This run uses the IHP SG13G2 PDK with a modified .lib file. The gates' delay, capacitance and power values were changed, so the results differ from those of the original IHP SG13G2. The other PDK files (.lef, .gds, wire RC) are unchanged.

===== src/rtl/cnt_reg_arb.sv =====
// rtl/cnt_reg_arb.sv - timer counter, compare and interrupt registers with per-cycle counter arbitration
// Counter priority: timer-disable clear, then software write, then cnt_en tick.
module cnt_reg_arb #(
  parameter int CNT_W  = 64,
  parameter int DATA_W = 32
) (
  input  logic                  clk,
  input  logic                  rst,
  input  logic                  timer_en,
  input  logic                  cnt_en,
  input  logic                  halt_req,
  input  logic                  dbg_mode,
  input  logic                  wr_en,
  input  logic [2:0]            wr_sel,
  input  logic [DATA_W-1:0]     wr_data,
  input  logic [DATA_W/8-1:0]   wr_strb,
  input  logic [2:0]            rd_sel,
  output logic [DATA_W-1:0]     rd_data,
  output logic [CNT_W-1:0]      cnt,
  output logic                  halt_ack,
  output logic                  int_st,
  output logic                  tim_int
);

  localparam int STRB_W = DATA_W / 8;

  localparam logic [2:0] SEL_TDR0  = 3'd0;
  localparam logic [2:0] SEL_TDR1  = 3'd1;
  localparam logic [2:0] SEL_TCMP0 = 3'd2;
  localparam logic [2:0] SEL_TCMP1 = 3'd3;
  localparam logic [2:0] SEL_TISR  = 3'd4;
  localparam logic [2:0] SEL_TIER  = 3'd5;

  logic [CNT_W-1:0] cnt_q, cnt_d;
  logic [CNT_W-1:0] cmp_q, cmp_d;
  logic             int_st_q, int_st_d;
  logic             int_en_q, int_en_d;
  logic             halt_ack_q;
  logic             timer_en_q;

  logic en_fall;
  logic halted;
  logic match;

  function automatic logic [DATA_W-1:0] byte_merge(
    input logic [DATA_W-1:0] old_val,
    input logic [DATA_W-1:0] new_val,
    input logic [STRB_W-1:0] strb
  );
    logic [DATA_W-1:0] res;
    res = old_val;
    for (int i = 0; i < STRB_W; i++) begin
      if (strb[i]) res[i*8 +: 8] = new_val[i*8 +: 8];
    end
    return res;
  endfunction

  assign en_fall = timer_en_q & ~timer_en;
  assign halted  = halt_req & dbg_mode;
  assign match   = (cnt_q == cmp_q);

  always_comb begin
    cnt_d = cnt_q;
    if (en_fall) begin
      cnt_d = '0;
    end else if (wr_en && wr_sel == SEL_TDR0) begin
      cnt_d[DATA_W-1:0] = byte_merge(cnt_q[DATA_W-1:0], wr_data, wr_strb);
    end else if (wr_en && wr_sel == SEL_TDR1) begin
      cnt_d[CNT_W-1:DATA_W] = byte_merge(cnt_q[CNT_W-1:DATA_W], wr_data, wr_strb);
    end else if (cnt_en && !halted) begin
      cnt_d = cnt_q + CNT_W'(1);
    end
  end

  always_comb begin
    cmp_d = cmp_q;
    if (wr_en && wr_sel == SEL_TCMP0) begin
      cmp_d[DATA_W-1:0] = byte_merge(cmp_q[DATA_W-1:0], wr_data, wr_strb);
    end else if (wr_en && wr_sel == SEL_TCMP1) begin
      cmp_d[CNT_W-1:DATA_W] = byte_merge(cmp_q[CNT_W-1:DATA_W], wr_data, wr_strb);
    end
  end

  // A live match wins over a same-cycle W1C so a held match cannot be cleared.
  always_comb begin
    int_st_d = int_st_q;
    if (match) begin
      int_st_d = 1'b1;
    end else if (wr_en && wr_sel == SEL_TISR && wr_strb[0] && wr_data[0]) begin
      int_st_d = 1'b0;
    end
  end

  always_comb begin
    int_en_d = int_en_q;
    if (wr_en && wr_sel == SEL_TIER && wr_strb[0]) begin
      int_en_d = wr_data[0];
    end
  end

  always_ff @(posedge clk or posedge rst) begin
    if (rst) begin
      cnt_q      <= '0;
      cmp_q      <= '1;
      int_st_q   <= 1'b0;
      int_en_q   <= 1'b0;
      halt_ack_q <= 1'b0;
      timer_en_q <= 1'b0;
    end else begin
      cnt_q      <= cnt_d;
      cmp_q      <= cmp_d;
      int_st_q   <= int_st_d;
      int_en_q   <= int_en_d;
      halt_ack_q <= halted;
      timer_en_q <= timer_en;
    end
  end

  always_comb begin
    rd_data = '0;
    case (rd_sel)
      SEL_TDR0:  rd_data = cnt_q[DATA_W-1:0];
      SEL_TDR1:  rd_data = cnt_q[CNT_W-1:DATA_W];
      SEL_TCMP0: rd_data = cmp_q[DATA_W-1:0];
      SEL_TCMP1: rd_data = cmp_q[CNT_W-1:DATA_W];
      SEL_TISR:  rd_data = {{(DATA_W-1){1'b0}}, int_st_q};
      SEL_TIER:  rd_data = {{(DATA_W-1){1'b0}}, int_en_q};
      default:   rd_data = '0;
    endcase
  end

  assign cnt      = cnt_q;
  assign halt_ack = halt_ack_q;
  assign int_st   = int_st_q;
  assign tim_int  = int_st_q & int_en_q;

endmodule


===== config.mk =====
export PLATFORM = ihp-sg13g2
export DESIGN_NAME = cnt_reg_arb
export DESIGN_NICKNAME = d
export VERILOG_FILES = /design/src/rtl/cnt_reg_arb.sv
export SDC_FILE = /design/constraint.sdc
export NUM_CORES = 1
export LEC_CHECK = 0
export BUFFER_PORTS_ARGS = -buffer_cell sg13g2_buf_2
export CAP_MARGIN = 20
export CORE_MARGIN = 24
export CORE_UTILIZATION = 46
export DETAILED_ROUTE_END_ITERATION = 12
export LIB_FILES = /design/modified/sg13g2_stdcell_typ_1p20V_25C.lib
export MAX_ROUTING_LAYER = Metal4
export PLACE_DENSITY = 0.74
export SLEW_MARGIN = 5
export SYNTH_ARGS = -nofsm -noshare
export SYNTH_HDL_FRONTEND = slang
export SYNTH_SLANG_ARGS = --single-unit

===== constraint.sdc =====
create_clock -name clk -period 10.1 [get_ports clk]
set_input_delay 1.01 -clock clk [delete_from_list [all_inputs] [get_ports clk]]
set_output_delay 1.01 -clock clk [all_outputs]
set_load 0.01 [all_outputs]

===== ihp-sg13g2_excerpts/config.mk =====
# Some lines of ihp-sg13g2/config.mk
# A value set with ?= is a default, which the design's own settings replace.
export DONT_USE_CELLS += \
sg13g2_lgcp_1 \
sg13g2_sighold \
sg13g2_slgcp_1 \
sg13g2_dfrbp_2
export CORE_MARGIN ?= 17.5
export PLACE_DENSITY ?= 0.65
export MIN_ROUTING_LAYER    ?= Metal2
export MAX_ROUTING_LAYER    ?= Metal5

===== ihp-sg13g2_excerpts/tech.lef =====
# Some lines of ihp-sg13g2/lef/sg13g2_tech.lef
LAYER Metal2
  TYPE ROUTING ;
  DIRECTION VERTICAL ;
  PITCH 0.48 ;
  WIDTH 0.20 ;
END Metal2
LAYER Metal3
  TYPE ROUTING ;
  DIRECTION HORIZONTAL ;
  PITCH 0.42 ;
  WIDTH 0.20 ;
END Metal3
LAYER Metal4
  TYPE ROUTING ;
  DIRECTION VERTICAL ;
  PITCH 0.48 ;
  WIDTH 0.20 ;
END Metal4
LAYER Metal5
  TYPE ROUTING ;
  DIRECTION HORIZONTAL ;
  PITCH 0.42 ;
  WIDTH 0.20 ;
END Metal5
# Some lines of ihp-sg13g2/lef/sg13g2_stdcell.lef
SITE CoreSite
  CLASS CORE ;
  SIZE 0.48 BY 3.78 ;
END CoreSite

===== ihp-sg13g2_excerpts/setRC.tcl =====
# Some lines of ihp-sg13g2/setRC.tcl
# kohm/um and pF/um, for estimates until the routed wires are extracted.
set_layer_rc -layer Metal2 -resistance 2.53519E-03 -capacitance 1.69121E-04
set_layer_rc -layer Metal3 -resistance 1.54329E-03 -capacitance 1.82832E-04
set_layer_rc -layer Metal4 -resistance 6.31424E-04 -capacitance 1.66454E-04
set_layer_rc -layer Metal5 -resistance 6.84051E-04 -capacitance 8.57431E-05
set_wire_rc -signal -resistance 2.07259E-03 -capacitance 1.73072E-04
set_wire_rc -clock -resistance 2.48603E-03 -capacitance 1.44812E-04

===== ihp-sg13g2_excerpts/modified/cells.lib =====
/* modified .lib (not the original values) */
/* Excerpt of the modified library that the flow read. Cells: for some kinds of gate, the type with
   the most instances after synthesis of run 1. It also covers part of the worst setup path after
   layout of run 1. Delay tables are given for some arcs of that path, cut to the rows and columns
   near its slews and loads. Further tables are examples, with their first few index points only.
   Everything else is left out. */
/* /design/modified/sg13g2_stdcell_typ_1p20V_25C.lib (modified) */
library (sg13g2_stdcell_typ_1p20V_25C) {
  delay_model : table_lookup;
  capacitive_load_unit (1,pf);
  leakage_power_unit : "1pW";
  time_unit : "1ns";
  voltage_unit : "1V";
  nom_voltage : 1.2;
  power_lut_template (POWER_7x7ds1) {
    variable_1 : input_transition_time;
    variable_2 : total_output_net_capacitance;
  }
  lu_table_template (TIMING_DELAY_7x7ds1) {
    variable_1 : input_net_transition;
    variable_2 : total_output_net_capacitance;
  }
  power_lut_template (passive_POWER_7x1ds1) {
    variable_1 : input_transition_time;
  }
  cell (sg13g2_a21oi_1) {
    area : 9.072;
    cell_leakage_power : 69.831;
    pin (Y) {
      direction : "output";
      function : "!((A1*A2)+B1)";
      timing () {
        related_pin : "A2";
        timing_sense : negative_unate;
        timing_type : combinational;
        cell_fall (TIMING_DELAY_7x7ds1) {
          index_1 ("0.3294, 0.6408, 1.263");
          index_2 ("0.001, 0.0234");
          values ( \
            "0.118964, 0.26387", \
            "0.155128, 0.348271", \
            "0.203006, 0.473296" \
          );
        }
      }
      internal_power () {
        related_pin : "B1";
        rise_power (POWER_7x7ds1) {
          index_1 ("0.0186, 0.0966");
          index_2 ("0.001, 0.0234, 0.039");
          values ( \
            "0.00167563, 0.00200996, 0.00197912", \
            "0.00163122, 0.00182401, 0.00185989" \
          );
        }
      }
    }
    pin (A1) {
      direction : "input";
      capacitance : 0.00379754;
      rise_capacitance : 0.00376226;
      fall_capacitance : 0.00383282;
    }
    pin (A2) {
      direction : "input";
      capacitance : 0.00384236;
      rise_capacitance : 0.00390073;
      fall_capacitance : 0.00378398;
    }
    pin (B1) {
      direction : "input";
      capacitance : 0.00362665;
      rise_capacitance : 0.00371549;
      fall_capacitance : 0.00353782;
    }
  }
  cell (sg13g2_and2_1) {
    area : 9.072;
    cell_leakage_power : 138.986;
    pin (X) {
      direction : "output";
      function : "(A*B)";
      timing () {
        related_pin : "A";
        timing_sense : positive_unate;
        timing_type : combinational;
        cell_rise (TIMING_DELAY_7x7ds1) {
          index_1 ("0.0186, 0.0966");
          index_2 ("0.001, 0.0234");
          values ( \
            "0.0662975, 0.135082", \
            "0.0984872, 0.168245" \
          );
        }
      }
    }
    pin (A) {
      direction : "input";
      capacitance : 0.00221203;
      rise_capacitance : 0.0022136;
      fall_capacitance : 0.00221044;
    }
    pin (B) {
      direction : "input";
      capacitance : 0.00220642;
      rise_capacitance : 0.00225286;
      fall_capacitance : 0.00215998;
    }
  }
  cell (sg13g2_buf_1) {
    area : 7.2576;
    cell_leakage_power : 72.8092;
    pin (X) {
      direction : "output";
      function : "A";
      timing () {
        related_pin : "A";
        timing_sense : positive_unate;
        timing_type : combinational;
        cell_rise (TIMING_DELAY_7x7ds1) {
          index_1 ("0.3294, 0.6408, 1.263");
          index_2 ("0.039, 0.0648");
          values ( \
            "0.440673, 0.568857", \
            "0.522889, 0.65091", \
            "0.641183, 0.768182" \
          );
        }
      }
    }
    pin (A) {
      direction : "input";
      capacitance : 0.00192388;
      rise_capacitance : 0.00194882;
      fall_capacitance : 0.00189894;
    }
  }
  cell (sg13g2_buf_2) {
    area : 9.072;
    pin (X) {
      direction : "output";
      function : "A";
      timing () {
        related_pin : "A";
        timing_sense : positive_unate;
        timing_type : combinational;
        cell_rise (TIMING_DELAY_7x7ds1) {
          index_1 ("0.0186, 0.0966");
          index_2 ("0.001, 0.0468");
          values ( \
            "0.100362, 0.225902", \
            "0.16738, 0.294854" \
          );
        }
      }
    }
    pin (A) {
      direction : "input";
      capacitance : 0.00222637;
      rise_capacitance : 0.00226355;
      fall_capacitance : 0.00218919;
    }
  }
  cell (sg13g2_dfrbpq_1) {
    area : 48.9888;
    cell_leakage_power : 393.097;
    pin (Q) {
      direction : "output";
      function : "IQ";
      timing () {
        related_pin : "CLK";
        timing_sense : non_unate;
        timing_type : rising_edge;
        cell_rise (TIMING_DELAY_7x7ds1) {
          index_1 ("0.0186, 0.0966");
          index_2 ("0.001, 0.0234, 0.039");
          values ( \
            "0.209458, 0.296885, 0.354928", \
            "0.259803, 0.348001, 0.4062" \
          );
        }
      }
    }
    pin (CLK) {
      direction : "input";
      capacitance : 0.00271429;
      rise_capacitance : 0.00290996;
      fall_capacitance : 0.002486;
      internal_power () {
        rise_power (passive_POWER_7x1ds1) {
          index_1 ("0.0186, 0.0966, 0.174");
          values ( \
            "0.00894791, 0.00863501, 0.00865639" \
          );
        }
      }
    }
    pin (D) {
      direction : "input";
      capacitance : 0.00139123;
      rise_capacitance : 0.00138134;
      fall_capacitance : 0.00140113;
    }
    pin (RESET_B) {
      direction : "input";
      capacitance : 0.00498493;
      rise_capacitance : 0.00499466;
      fall_capacitance : 0.00497681;
    }
    ff (IQ,IQN) {
      clear : "RESET_B'";
      clocked_on : "CLK";
      next_state : "D";
    }
  }
  cell (sg13g2_inv_1) {
    area : 5.4432;
    cell_leakage_power : 40.9521;
    pin (Y) {
      direction : "output";
      function : "!(A)";
      timing () {
        related_pin : "A";
        timing_sense : negative_unate;
        timing_type : combinational;
        cell_fall (TIMING_DELAY_7x7ds1) {
          index_1 ("0.0966, 0.174");
          index_2 ("0.001, 0.0234, 0.039");
          values ( \
            "0.0623042, 0.185025, 0.244107", \
            "0.0791387, 0.238475, 0.30799" \
          );
        }
      }
    }
    pin (A) {
      direction : "input";
      capacitance : 0.00278143;
      rise_capacitance : 0.00283162;
      fall_capacitance : 0.00273124;
    }
  }
  cell (sg13g2_mux2_1) {
    area : 18.144;
    cell_leakage_power : 157.657;
    pin (X) {
      direction : "output";
      function : "(!S*A0)+(S*A1)";
      timing () {
        related_pin : "A0";
        timing_sense : positive_unate;
        timing_type : combinational;
        cell_rise (TIMING_DELAY_7x7ds1) {
          index_1 ("0.0186, 0.0966, 0.174");
          index_2 ("0.001, 0.0234, 0.039");
          values ( \
            "0.099536, 0.188509, 0.244435", \
            "0.144279, 0.233672, 0.289719", \
            "0.174726, 0.265244, 0.321472" \
          );
        }
      }
    }
    pin (A0) {
      direction : "input";
      capacitance : 0.00241908;
      rise_capacitance : 0.00245602;
      fall_capacitance : 0.00238213;
    }
    pin (A1) {
      direction : "input";
      capacitance : 0.00250961;
      rise_capacitance : 0.0025464;
      fall_capacitance : 0.00247282;
    }
    pin (S) {
      direction : "input";
      capacitance : 0.00439377;
      rise_capacitance : 0.00443403;
      fall_capacitance : 0.00435351;
    }
  }
  cell (sg13g2_nand2_1) {
    area : 7.2576;
    cell_leakage_power : 68.2463;
    pin (Y) {
      direction : "output";
      function : "!(A*B)";
      timing () {
        related_pin : "B";
        timing_sense : negative_unate;
        timing_type : combinational;
        cell_rise (TIMING_DELAY_7x7ds1) {
          index_1 ("0.0186, 0.0966, 0.174");
          index_2 ("0.001, 0.0234");
          values ( \
            "0.0407778, 0.138965", \
            "0.0804444, 0.205548", \
            "0.101544, 0.258874" \
          );
        }
      }
    }
    pin (A) {
      direction : "input";
      capacitance : 0.00265506;
      rise_capacitance : 0.00269343;
      fall_capacitance : 0.00261668;
    }
    pin (B) {
      direction : "input";
      capacitance : 0.00273987;
      rise_capacitance : 0.00284835;
      fall_capacitance : 0.00263138;
    }
  }
  cell (sg13g2_nor2_1) {
    area : 7.2576;
    cell_leakage_power : 62.1926;
    pin (Y) {
      direction : "output";
      function : "!(A+B)";
    }
    pin (A) {
      direction : "input";
      capacitance : 0.0035576;
      rise_capacitance : 0.00352425;
      fall_capacitance : 0.00359094;
    }
    pin (B) {
      direction : "input";
      capacitance : 0.0034153;
      rise_capacitance : 0.00350154;
      fall_capacitance : 0.00332905;
    }
  }
  cell (sg13g2_nor3_1) {
    area : 9.072;
    pin (Y) {
      direction : "output";
      function : "!(A+B+C)";
      timing () {
        related_pin : "B";
        timing_sense : negative_unate;
        timing_type : combinational;
        cell_rise (TIMING_DELAY_7x7ds1) {
          index_1 ("0.0186, 0.0966");
          index_2 ("0.0234, 0.039, 0.0648, 0.108");
          values ( \
            "0.299883, 0.451691, 0.70168, 1.12048", \
            "0.331772, 0.483989, 0.734776, 1.15432" \
          );
        }
      }
    }
    pin (A) {
      direction : "input";
      capacitance : 0.00352285;
      rise_capacitance : 0.00347505;
      fall_capacitance : 0.00357063;
    }
    pin (B) {
      direction : "input";
      capacitance : 0.00353604;
      rise_capacitance : 0.0035248;
      fall_capacitance : 0.0035473;
    }
    pin (C) {
      direction : "input";
      capacitance : 0.00339155;
      rise_capacitance : 0.00348213;
      fall_capacitance : 0.00330097;
    }
  }
  cell (sg13g2_o21ai_1) {
    area : 9.072;
    cell_leakage_power : 111.443;
    pin (Y) {
      direction : "output";
      function : "!((A1+A2)*B1)";
      timing () {
        related_pin : "A1";
        timing_sense : negative_unate;
        timing_type : combinational;
        cell_rise (TIMING_DELAY_7x7ds1) {
          index_1 ("0.0186, 0.0966");
          index_2 ("0.001, 0.0234, 0.039");
          values ( \
            "0.0741941, 0.248226, 0.367392", \
            "0.105837, 0.284196, 0.403676" \
          );
        }
      }
      internal_power () {
        related_pin : "B1";
        rise_power (POWER_7x7ds1) {
          index_1 ("0.0186, 0.0966, 0.174");
          index_2 ("0.001, 0.0234, 0.039");
          values ( \
            "0.00117378, 0.00152972, 0.00152444", \
            "0.00106748, 0.00136613, 0.00139314", \
            "0.00117025, 0.00126587, 0.00136038" \
          );
        }
      }
    }
    pin (A1) {
      direction : "input";
      capacitance : 0.00320297;
      rise_capacitance : 0.00329097;
      fall_capacitance : 0.00311497;
    }
    pin (A2) {
      direction : "input";
      capacitance : 0.00317357;
      rise_capacitance : 0.00335116;
      fall_capacitance : 0.00299598;
    }
    pin (B1) {
      direction : "input";
      capacitance : 0.00304915;
      rise_capacitance : 0.00313464;
      fall_capacitance : 0.00296366;
    }
  }
  cell (sg13g2_or2_1) {
    area : 9.072;
    cell_leakage_power : 76.9797;
    pin (X) {
      direction : "output";
      function : "(A+B)";
      timing () {
        related_pin : "A";
        timing_sense : positive_unate;
        timing_type : combinational;
        cell_rise (TIMING_DELAY_7x7ds1) {
          index_1 ("0.0186, 0.0966, 0.174");
          index_2 ("0.001, 0.0234, 0.039");
          values ( \
            "0.071022, 0.15415, 0.208875", \
            "0.117848, 0.201635, 0.256428", \
            "0.148046, 0.232929, 0.287669" \
          );
        }
      }
    }
    pin (A) {
      direction : "input";
      capacitance : 0.00281437;
      rise_capacitance : 0.0028036;
      fall_capacitance : 0.00282514;
    }
    pin (B) {
      direction : "input";
      capacitance : 0.00261872;
      rise_capacitance : 0.00267781;
      fall_capacitance : 0.00255961;
    }
  }
  cell (sg13g2_xnor2_1) {
    area : 14.5152;
    cell_leakage_power : 122.703;
    pin (Y) {
      direction : "output";
      function : "!(A^B)";
      timing () {
        related_pin : "A";
        timing_sense : non_unate;
        timing_type : combinational;
        cell_rise (TIMING_DELAY_7x7ds1) {
          index_1 ("0.0186, 0.0966");
          index_2 ("0.001, 0.0234, 0.039");
          values ( \
            "0.0728908, 0.249796, 0.370305", \
            "0.109797, 0.292901, 0.413898" \
          );
        }
      }
    }
    pin (A) {
      direction : "input";
      capacitance : 0.00618397;
      rise_capacitance : 0.00622048;
      fall_capacitance : 0.00614746;
    }
    pin (B) {
      direction : "input";
      capacitance : 0.00559714;
      rise_capacitance : 0.00562057;
      fall_capacitance : 0.00557371;
    }
  }
}

(results with the modified .lib)
Use of the excerpt's cells after synthesis of run 1
- cells by type (cell type ; number ; total area (µm²)):
    o21ai_1 ; 136 ; 1233.8
    dfrbpq_1 ; 132 ; 6466.5
    a21oi_1 ; 122 ; 1106.8
    nor2_1 ; 116 ; 841.9
    nand2_1 ; 110 ; 798.3
    buf_1 ; 82 ; 595.1
    xnor2_1 ; 64 ; 929.0
    and2_1 ; 36 ; 326.6
    nor3_1 ; 34 ; 308.4
    inv_1 ; 30 ; 163.3
    buf_2 ; 21 ; 190.5
    or2_1 ; 21 ; 190.5
    mux2_1 ; 8 ; 145.2
    types not in the excerpt (22) ; 268 ; 3464.1
    all cells ; 1180 ; 16760.0

Worst setup path after layout of run 1, arc by arc
With extracted wires. A load is pins plus wire; the timer also models wire resistance, so a delay can differ from the table's value at that load.
- path kind: input to output
- input arrival: 1.0100 ns
- arcs (cell type ; pins ; transitions ; wire delay to the input (ns) ; input transition (ns) ; load (pF) ; arc delay (ns)):
    buf_2 ; A -> X ; rise -> rise ; 0.0001 ; 0.0002 ; 0.0283 ; 0.1589
    inv_1 ; A -> Y ; rise -> fall ; 0.0003 ; 0.1188 ; 0.0076 ; 0.1061
    nor3_1 ; B -> Y ; fall -> rise ; 0.0001 ; 0.0728 ; 0.0443 ; 0.5252
    buf_1 ; A -> X ; rise -> rise ; 0.0014 ; 0.6327 ; 0.0503 ; 0.5760
    buf_1 ; A -> X ; rise -> rise ; 0.0017 ; 0.3784 ; 0.0463 ; 0.4890
    a21oi_1 ; A2 -> Y ; rise -> fall ; 0.0016 ; 0.3480 ; 0.0034 ; 0.1367
    nand2_1 ; B -> Y ; fall -> rise ; 0.0000 ; 0.0808 ; 0.0054 ; 0.0958
    buf_2 ; A -> X ; rise -> rise ; 0.0001 ; 0.0707 ; 0.0142 ; 0.1817
- arrival: 3.2850 ns
- data required time: 9.0900 ns
- path slack: 5.8050 ns

(results with the modified .lib)
==> results of run 1 <==
-- final timing paths --
check	start	end	slack (ps)	cells after the start
setup / recovery	rd_sel[0]	rd_data[27]	5810	8
hold reg to reg	cmp_q[46]	cmp_q[46]	430	2
max in group asynchronous	rst	cmp_q[62]	6970	7
min in group asynchronous	rst	halt_ack	840	2
setup reg to reg	cnt[16]	cnt[45]	6710	8
hold / removal	cmp_q[46]	cmp_q[46]	430	2
-- layout make-up --
type | instances | area, µm² | area share
repair buffers | 250 | 2080 | 0.112
clock inverters | 4 | 21.8 | 0.00117
inverters | 30 | 163 | 0.00878
flip-flops and latches | 132 | 6470 | 0.348
clock buffers | 49 | 1500 | 0.0809
multi-input cells | 869 | 8360 | 0.450
-- logic make-up after synthesis --
logic type                after synthesis  synth area share
muxes                                   9            0.0109
AOI/OAI and AO/OA                     304             0.171
and+or+nand+nor                       490             0.260
DFF                                   132             0.386
buffers and inverters                 179             0.115
xor gates and xnor gates               66            0.0572
-- through the flow --
step / power, mW / utilization / hold slack (ps)
global route: 1.56 / 0.527 / 453
detailed placement: 0.960 / 0.484 / 422
finish: 1.50 / 0.527 / 434
global placement: 0.954 / 0.484 / 412
CTS: 1.50 / 0.527 / 438
floorplan: 0.872 / - / 388
-- per-layer routing --
metal / global-route usage / vias up / routed length [µm]
Metal4: 0.00723 / 0 / 3410
Metal3: 0.177 / 509 / 22200
Metal5: - / - / 0
Metal2: 0.248 / 4364 / 21600
Metal1: - / 4462 / -
-- cell usage after synthesis, types with 34 or more instances --
| library cell | instances | area, µm² |
|---|---|---|
| o21ai_1 | 136 | 1230 |
| nor2_1 | 116 | 842 |
| xnor2_1 | 64 | 929 |
| dfrbpq_1 | 132 | 6470 |
| a22oi_1 | 37 | 401 |
| and2_1 | 36 | 327 |
| a21oi_1 | 122 | 1110 |
| buf_1 | 82 | 595 |
| nor3_1 | 34 | 308 |
| nand3_1 | 51 | 463 |
| buf_8 | 35 | 826 |
| nand2_1 | 110 | 798 |
-- power groups by stage --
stage / sequential [mW] / combinational, mW / clock (mW)
after floorplan: 0.710 / 0.162 / 0
after global placement: 0.732 / 0.222 / 0
after detailed placement: 0.733 / 0.227 / 0
after CTS: 0.726 / 0.229 / 0.544
after global routing: 0.735 / 0.254 / 0.569
final: 0.727 / 0.229 / 0.546
-- registers in the layout, indices dropped and copies added, names as in the netlist --
register,flops
cmp_q,64
cnt,64
halt_ack,1
int_en_q,1
int_st,1
timer_en_q,1
-- critical path: cells and delay by family --
family | cells | cell delay, ps
buffers and inverters | 5 | 1520
AOI/OAI and AO/OA | 1 | 140
and+or+nand+nor | 2 | 630
==> qor.yml, run 1 <==
status: "complete, but fails checks"
violations: "fanout limit"
drv_fanout: 1
max-cap-violations: 0
drt_pass1_iterations: 5
arrival_ps: 3280
slowest_delay_ps: 580
wl_per_cell_um: 35.4
cts-htree-levels: 5
die_area_um2: 57100
cts_setup_buffers: 0
wl_mm: 47.2
rows: 49
p_leak_nw: 1110
final_layout_size_suffix_gt1_frac: 0.154
pre_cts_ws_ps: 5790
power.density_nw_per_um2: 80.7
hp-class: "reg -> reg"
worst_setup_path_end_kind: "output port"
vias: 9335
cts_made_buffers: 49
place.gp.congestion: 0.691
synthCells: 1180
rsz0062_at_grt: "no"
dpl.cell_count: 1281
seq_power_share: 0.484
worstPathRequired_ps: 9090
die_h_um: 239
p_int_mw: 1.09
swShare: 0.273
layout_commonest_cell: "buf_2"
grt_pass1_wl_mm: 68.8
clock_sinks: 132
ctsResizeCount: 0
postRouteAntennaNets: 0
min_period_ps: 4290
setup_tns_ps: 0
grt_pass1_vias: 8948
pwr-share-comb: 0.153
yosysWarningCount: 1
worst_slack_ps: 5810
tightest_slew_ps: 1150
postCtsHoldBufs: 0
slew_violations: 0
postLayoutCellArea_um2: 18600
hold_viol_final: 0
synthFlopType: "dfrbpq_1"
syn-num-nets: 1229
place_area_um2: 17100
fin_nets: 1381
syn_area_um2: 16800
initial_utilization: 0.475
worstSetupStartpointType: "input port"
hpwl_mm: 37.8
area_growth_pct: 11.0
final_cell_mix: "147 x buf_2, 136 x o21ai_1, 132 x dfrbpq_1"
final_cells: 1334
synth.distinct_cells: 35
fin_crit_sh: 0.425
port_buffers: 147
yosysSeqAreaShare: 0.386
critPathMaxFanout: 8
root_buffer: "buf_8"
switchingPower_mw: 0.409
clk_latency_ps: 710
skew_ps: 11.4
grt-ovfl-total: 0
via_per_inst: 7.00
diodes: 0
clock_path_buffers: 3
ys_ff_latch: 132
route.detailed.drc: 0
clkPwrFrac: 0.363
cpMaxStageDelayCell: "buf_1"
grt_usage: 0.147
core-area_um2: 35300
setup_viol: 0
antenna_found_initial: 0
timing.fmax_mhz: 233
ir_worst_vdd_v: 0.00100
die_x_um: 239
path_cells: "buf_2 > inv_1 > nor3_1 > buf_1 > buf_1 > a21oi_1 > nand2_1 > buf_2"
nWellTaps: 0
synth_area_per_cell_um2: 14.2
max_slew_margin: 0.543
drt-initial-drc-count: 682
grt_start_max_net_pins: 17
final.fill_count: 2067
path_clk_slew_ps: 40
cts_tree: "built"
critPathKind: "in -> out"
io_pins: 148
No activity file was read; power rests on OpenSTA's default activity.
==> run 2: changes to the inputs <==
--- a/config.mk
+++ b/config.mk
@@ -12,7 +12,7 @@
 export DETAILED_ROUTE_END_ITERATION = 12
 export LIB_FILES = /design/modified/sg13g2_stdcell_typ_1p20V_25C.lib
 export MAX_ROUTING_LAYER = Metal4
-export PLACE_DENSITY = 0.74
+export PLACE_DENSITY = 0.76
 export SLEW_MARGIN = 5
 export SYNTH_ARGS = -nofsm -noshare
 export SYNTH_HDL_FRONTEND = slang
==> constraint.sdc (replaced) <==
create_clock -name clk -period 3.9 [get_ports clk]
set_input_delay 0.39 -clock clk [delete_from_list [all_inputs] [get_ports clk]]
set_output_delay 0.39 -clock clk [all_outputs]
set_load 0.01 [all_outputs]
(results with the modified .lib)
==> run 2 against run 1 <==
Effect of this change: the run still ends with fanout limit unresolved; first-iteration DRC count decreased by 1.9%; clock power grew to 2.6 times the previous value; utilization up 1.6 points; worst hold slack got worse by 400 ps; wire length increased by 3.6%; critical path type is now reg -> reg.
==> qor.yml, run 2 (synthesized netlist as in run 1, its figures left out) <==
status: "complete, but fails checks"
violations: "fanout limit"
setup_viol: 0  # unchanged
die_area_um2: 57100  # unchanged
min_period_ps: 3100
clock_sinks: 132  # unchanged
cts_made_buffers: 49  # unchanged
holdPathEnd: "cmp_q[55]"
final_cell_mix: "148 x buf_2, 136 x o21ai_1, 132 x dfrbpq_1"
switchingPower_mw: 1.08  # +160%
p_leak_nw: 1080  # -2.3%
rr_endpoint: "cnt[36]"
fin_nets: 1419  # +2.8%
drt-initial-drc-count: 669  # -1.9%
swShare: 0.275  # +0.00286
die_x_um: 239  # unchanged
via_per_inst: 6.92  # -1.1%
grt_start_max_net_pins: 17  # unchanged
grt_pass1_vias: 9466  # +5.8%
nWellTaps: 0  # unchanged
rr_startpoint: "cnt[16]"
cts_tree: "built"
fin_crit_sh: 0.795
route.metal3.wl_mm: 23.4  # +5.5%
area_growth_pct: 14.4
grt-ovfl-total: 0  # unchanged
ff2ff_setup_slack_ps: 800  # -5910 ps
final_layout_size_suffix_gt1_frac: 0.152  # -0.00282
max_slew_margin: 0.653  # +0.110
wl_metal2_mm: 21.1  # -2.1%
hpwl_mm: 38.3  # +1.2%
setup_tns_ps: 0  # unchanged
grt_usage: 0.153  # +0.00647
path_cells: "nand3_1 > nor3_1 > nand4_1 > nor2_1 > nand4_1 > nand3_1"
cts_setup_buffers: 0  # unchanged
die_h_um: 239  # unchanged
diodes: 0  # unchanged
port_buffers: 147  # unchanged
worst_setup_path_end_kind: "register"
root_buffer: "buf_8"
pwr-share-comb: 0.154  # about the same
initial_utilization: 0.475  # unchanged
clk_latency_ps: 720  # about the same
vias: 9499  # +1.8%
io_pins: 148  # unchanged
routed-wl-metal4_mm: 4.34  # +27%
ir_worst_vdd_v: 0.00254  # +150%
path_clk_slew_ps: 50  # about the same
critPathKind: "reg -> reg"
clock_path_buffers: 3  # unchanged
ctsResizeCount: 0  # unchanged
rows: 49  # unchanged
worstSetupStartpointType: "register"
clkPwrFrac: 0.363  # about the same
postRouteAntennaNets: 0  # unchanged
ff2ff_path_depth: 6  # -2
drv_fanout: 1  # unchanged
top_layer: "Metal4"
tightest_slew_ps: 871  # -276 ps
arrival_ps: 3630  # +350 ps
slew_violations: 0  # unchanged
skew_ps: 17.3  # +5.88 ps
wl_mm: 48.9  # +3.6%
cpMaxStageDelayCell: "nand4_1"
fin_util: 0.543  # +0.0164
cts-htree-levels: 5  # unchanged
p_int_mw: 2.84  # +160%
hold_viol_final: 0  # unchanged
holdPathStages: 2  # unchanged
timing.fmax_mhz: 323
drt_pass1_iterations: 5  # unchanged
hold_start: "wr_data[23]"
rsz0062_at_grt: "no"
route.detailed.drc: 0  # unchanged
grt_pass1_wl_mm: 71.9  # +4.5%
worstPathRequired_ps: 4430  # -4660 ps
core-area_um2: 35300  # unchanged
antenna_found_initial: 0  # unchanged
power.density_nw_per_um2: 205  # +150%
seq_power_share: 0.483  # about the same
critPathMaxFanout: 8  # unchanged
layout_commonest_cell: "buf_2"
max-cap-violations: 0  # unchanged
place.gp.congestion: 0.682  # -1.3%
slowest_delay_ps: 720  # +140 ps
hp-class: "in -> reg"
wl_per_cell_um: 35.6  # +0.71%
run 2: per-stage QoR:
| step | power [mW] | area [µm²] | hold slack (ps) | instances | setup slack, ps |
|---|---|---|---|---|---|
| floorplan | 2.25 | 16800 | 388 | 1180 | 1370 |
| global placement | 2.47 | 17100 | 396 | 1286 | 812 |
| detailed placement | 2.49 | 17100 | 418 | 1286 | 785 |
| CTS | 3.91 | 19200 | 19.8 | 1372 | 1010 |
| global route | 4.07 | 19200 | 17.0 | 1372 | 602 |
| finish | 3.92 | 19200 | 35.4 | 1372 | 800 |
run 2: per-layer routing:
| metal | global-route usage | vias up |
|---|---|---|
| Metal2 | 0.246 | 4419 |
| Metal5 | - | - |
| Metal4 | 0.0151 | 0 |
| Metal3 | 0.190 | 550 |
| Metal1 | - | 4530 |
run 2: worst max path at each step:
stage / start / end / cells after the start
after floorplan: rst / cmp_q[0] / 1
after global placement: wr_sel[1] / cnt[36] / 7
after detailed placement: wr_sel[2] / cnt[10] / 9
after CTS: cnt[16] / cnt[36] / 6
after global routing: cnt[16] / cnt[36] / 6
final: cnt[16] / cnt[36] / 6
run 2: worst max-delay path: cells and delay by family (launching register included):
family / cells / cell delay [ps]
AND/OR/NAND/NOR: 6 / 2510
flip-flops: 1 / 420
run 2: power by group through the flow:
stage | registers, mW | logic [mW] | clock network (mW)
final | 1.90 | 0.604 | 1.42
after global routing | 1.92 | 0.669 | 1.49
after CTS | 1.89 | 0.602 | 1.41
after detailed placement | 1.91 | 0.582 | 0
after global placement | 1.90 | 0.572 | 0
after floorplan | 1.83 | 0.419 | 0
run 2: repair_timing:
action                                  CTS  global route
hold buffers                             33             0
endpoints found under the setup margin    0             0
hold endpoints to repair                 58             0
run 2: area by class of cell:
type | count | area (µm²)
clock buffer | 49 | 1500
sequential | 132 | 6470
timing repair buffer | 288 | 2660
fill | 1992 | 16100
multi-input combinational | 869 | 8360
inverter | 30 | 165
clock inverter | 4 | 21.8
==> run 3: changes to the inputs <==
--- a/config.mk
+++ b/config.mk
@@ -5,6 +5,7 @@
 export SDC_FILE = /design/constraint.sdc
 export NUM_CORES = 1
 export LEC_CHECK = 0
+export ABC_AREA = 1
 export BUFFER_PORTS_ARGS = -buffer_cell sg13g2_buf_2
 export CAP_MARGIN = 20
 export CORE_MARGIN = 24
@@ -12,7 +13,7 @@
 export DETAILED_ROUTE_END_ITERATION = 12
 export LIB_FILES = /design/modified/sg13g2_stdcell_typ_1p20V_25C.lib
 export MAX_ROUTING_LAYER = Metal4
-export PLACE_DENSITY = 0.76
+export PLACE_DENSITY = 0.74
 export SLEW_MARGIN = 5
 export SYNTH_ARGS = -nofsm -noshare
 export SYNTH_HDL_FRONTEND = slang
==> constraint.sdc (replaced) <==
create_clock -name clk -period 3.1 [get_ports clk]
set_input_delay 0.31 -clock clk [delete_from_list [all_inputs] [get_ports clk]]
set_output_delay 0.31 -clock clk [all_outputs]
set_load 0.01 [all_outputs]
(results with the modified .lib)
==> run 3 against run 2 <==
Effect of this change: the flow finishes with violations (fanout limit, setup timing); worst hold slack worse by 23 ps; wire length up 2.9%; clock power grew 27%; largest power group unchanged.
==> qor.yml, run 3 <==
status: "complete, but fails checks"
violations: "fanout limit, setup timing"
place.gp.congestion: 0.698  # +2.4%
final_layout_size_suffix_gt1_frac: 0.201  # +0.0490
slowest_delay_ps: 360  # -360 ps
worst_setup_path_end_kind: "register"
place_area_um2: 17600  # +2.9%
final_cell_mix: "192 x buf_1, 177 x buf_2, 174 x inv_1"
layout_commonest_cell: "buf_1"
setup_tns_ps: -17220  # -17220 ps
hpwl_mm: 39.0  # +1.8%
arrival_ps: 4320  # +690 ps
power.density_nw_per_um2: 276  # +35%
wl_per_cell_um: 32.0  # -10%
worst_slack_ps: -674  # -1470 ps
io_pins: 148  # unchanged
worstSetupStartpointType: "register"
synth.top_cells.by_count: "178 x inv_1, 154 x nor2_1, 134 x a21oi_1"
cts-htree-levels: 5  # unchanged
grt_usage: 0.167  # +0.0138
cts_made_buffers: 49  # unchanged
grt-ovfl-total: 0  # unchanged
route.detailed.drc: 0  # unchanged
synth_area_per_cell_um2: 13.1  # -7.7%
worstPathRequired_ps: 3640  # -790 ps
hp-class: "in -> reg"
area_growth_pct: 30.6
cpLargestDelayFamily: "simple AND/OR/NAND/NOR gates"
max-cap-violations: 0  # unchanged
critPathMaxFanout: 5  # -3
p_leak_nw: 885  # -18%
root_buffer: "buf_8"
path_clk_slew_ps: 50  # about the same
syn-num-nets: 1241  # +0.98%
die_x_um: 232  # -2.8%
wl_mm: 50.3  # +2.9%
holdPathStages: 3  # +1
core-area_um2: 33400  # -5.5%
drv_fanout: 1  # unchanged
ff2ff_path_depth: 20  # +14
ys_ff_latch: 132  # unchanged
crit_top_cell: "nor3_2"
cts_tree: "built"
vias: 10300  # +8.6%
synthCells: 1192  # +1.0%
clk_latency_ps: 720  # about the same
skew_ps: 17.3  # -0.0195 ps
syn_area_um2: 15600  # -6.8%
ir_worst_vdd_v: 0.00496  # +96%
nWellTaps: 0  # unchanged
synth_top_area_share: 0.414  # +0.0281
grt_pass1_vias: 9828  # +3.8%
grt_start_max_net_pins: 17  # unchanged
rsz0062_at_grt: "yes"
setup_viol: 44  # +44
postRouteAntennaNets: 0  # unchanged
diodes: 0  # unchanged
path_buf_inv: 1  # +1
synthFlopType: "dfrbpq_1"
power_mw: 5.63  # +43%
synth.distinct_cells: 33  # -5.7%
antenna_found_initial: 0  # unchanged
rows: 48  # -2.0%
timing.fmax_mhz: 265  # -18%
die_area_um2: 54000  # -5.4%
fin_crit_sh: 1.22  # +0.423
postLayoutCellArea_um2: 20400  # +6.5%
clock_sinks: 132  # unchanged
die_h_um: 232  # -2.8%
critPathKind: "reg -> reg"
synth_top_cell_by_area: "dfrbpq_1"
slew_violations: 0  # unchanged
drt_pass1_iterations: 5  # unchanged
fin_nets: 1617  # +14%
port_buffers: 147  # unchanged
initial_utilization: 0.469  # -0.00638
path_cells: "nand2_2 > nor3_2 > nand3_1 > nor3_2 > nand3_1 > nor3_2 > nand3_1 > nor3_2 > nand3_1 > buf_1 > nor3_2 > nand3_1 > nor2_2 > nand2_2 > nor2b_2 > and2_2 > nand2_2 > nor2_2 > nor3_2 > o21ai_1"
yosysMostFrequentCell: "inv_1"
via_per_inst: 6.57  # -5.1%
cpMaxStageDelayCell: "nand3_1"
grt_pass1_wl_mm: 73.5  # +2.2%
yosysSeqAreaShare: 0.414  # +0.0281
max_slew_margin: 0.721  # +0.0685
hold_viol_final: 0  # unchanged
min_period_ps: 3770  # +674 ps
cp.depth: 20  # +14
yosysWarningCount: 1  # unchanged
drt-initial-drc-count: 765  # +14%
tightest_slew_ps: 699  # -172 ps
synthTopCellsByArea: "dfrbpq_1 41%, a21oi_1 7.8%, nor2_1 7.2%, a22oi_1 7.2%, inv_1 6.2%"
clock_path_buffers: 3  # unchanged
[run 3: cell type report]
class | count | area [µm²]
clock buffers | 49 | 1500
repair buffers | 411 | 3730
inverters | 190 | 1070
clock inverters | 4 | 21.8
fillers | 1769 | 12900
flip-flops and latches | 132 | 6470
multi-input cells | 784 | 7620
[run 3: metal layers]
layer	track usage	up-vias	wire (µm)
Metal5	-	-	0
Metal2	0.286	4789	22800
Metal3	0.191	655	22300
Metal4	0.0186	0	5270
Metal1	-	4873	-
[run 3: cells by family after synthesis]
logic type,share of synthesized area
and+or+nand+nor,0.209
AOI/OAI and AO/OA,0.215
buffers and inverters,0.115
DFF,0.414
xor gates and xnor gates,0.0474
[run 3: power breakdown]
part	switching [mW]	total [mW]	internal (mW)
sequential	0.301	2.53	2.23
combinational	0.905	1.31	0.400
clock	0.619	1.80	1.18
total	1.82	5.63	3.80
[run 3: path summary, 6_finish.rpt]
kind                                 from  slack (ps)         to
worst min register to register  cmp_q[34]         430  cmp_q[34]
min in group asynchronous             rst         380  cmp_q[42]
worst max register to register     cnt[0]        -670    cnt[58]
worst max-delay path               cnt[0]        -670    cnt[58]
worst min-delay path            wr_sel[1]          10     int_st
max in group asynchronous             rst        2000  cmp_q[27]
[run 3: stage by stage]
| stage | hold WS, ps | utilization | setup WS, ps | instances |
|---|---|---|---|---|
| 6_report | 12.8 | 0.612 | -674 | 1570 |
| 5_1_grt | 34.0 | 0.612 | -912 | 1570 |
| 4_1_cts | 6.12 | 0.613 | -353 | 1591 |
| 3_5_place_dp | 412 | 0.528 | -433 | 1428 |
| 3_3_place_gp | 408 | 0.528 | -361 | 1428 |
| 2_1_floorplan | 353 | - | -502 | 1192 |
[run 3: timing repair]
action	4_1_cts	5_1_grt
hold buffers	36	0
setup buffers	77	31
endpoints found under the hold margin	112	0
pin swaps	15	17
resized for setup	36	37
setup endpoints to repair	38	52
[run 3: tightest hold or removal path: stages]
cell and delay (ps):
buf_2 140, nor4_1 80, o21ai_1 90
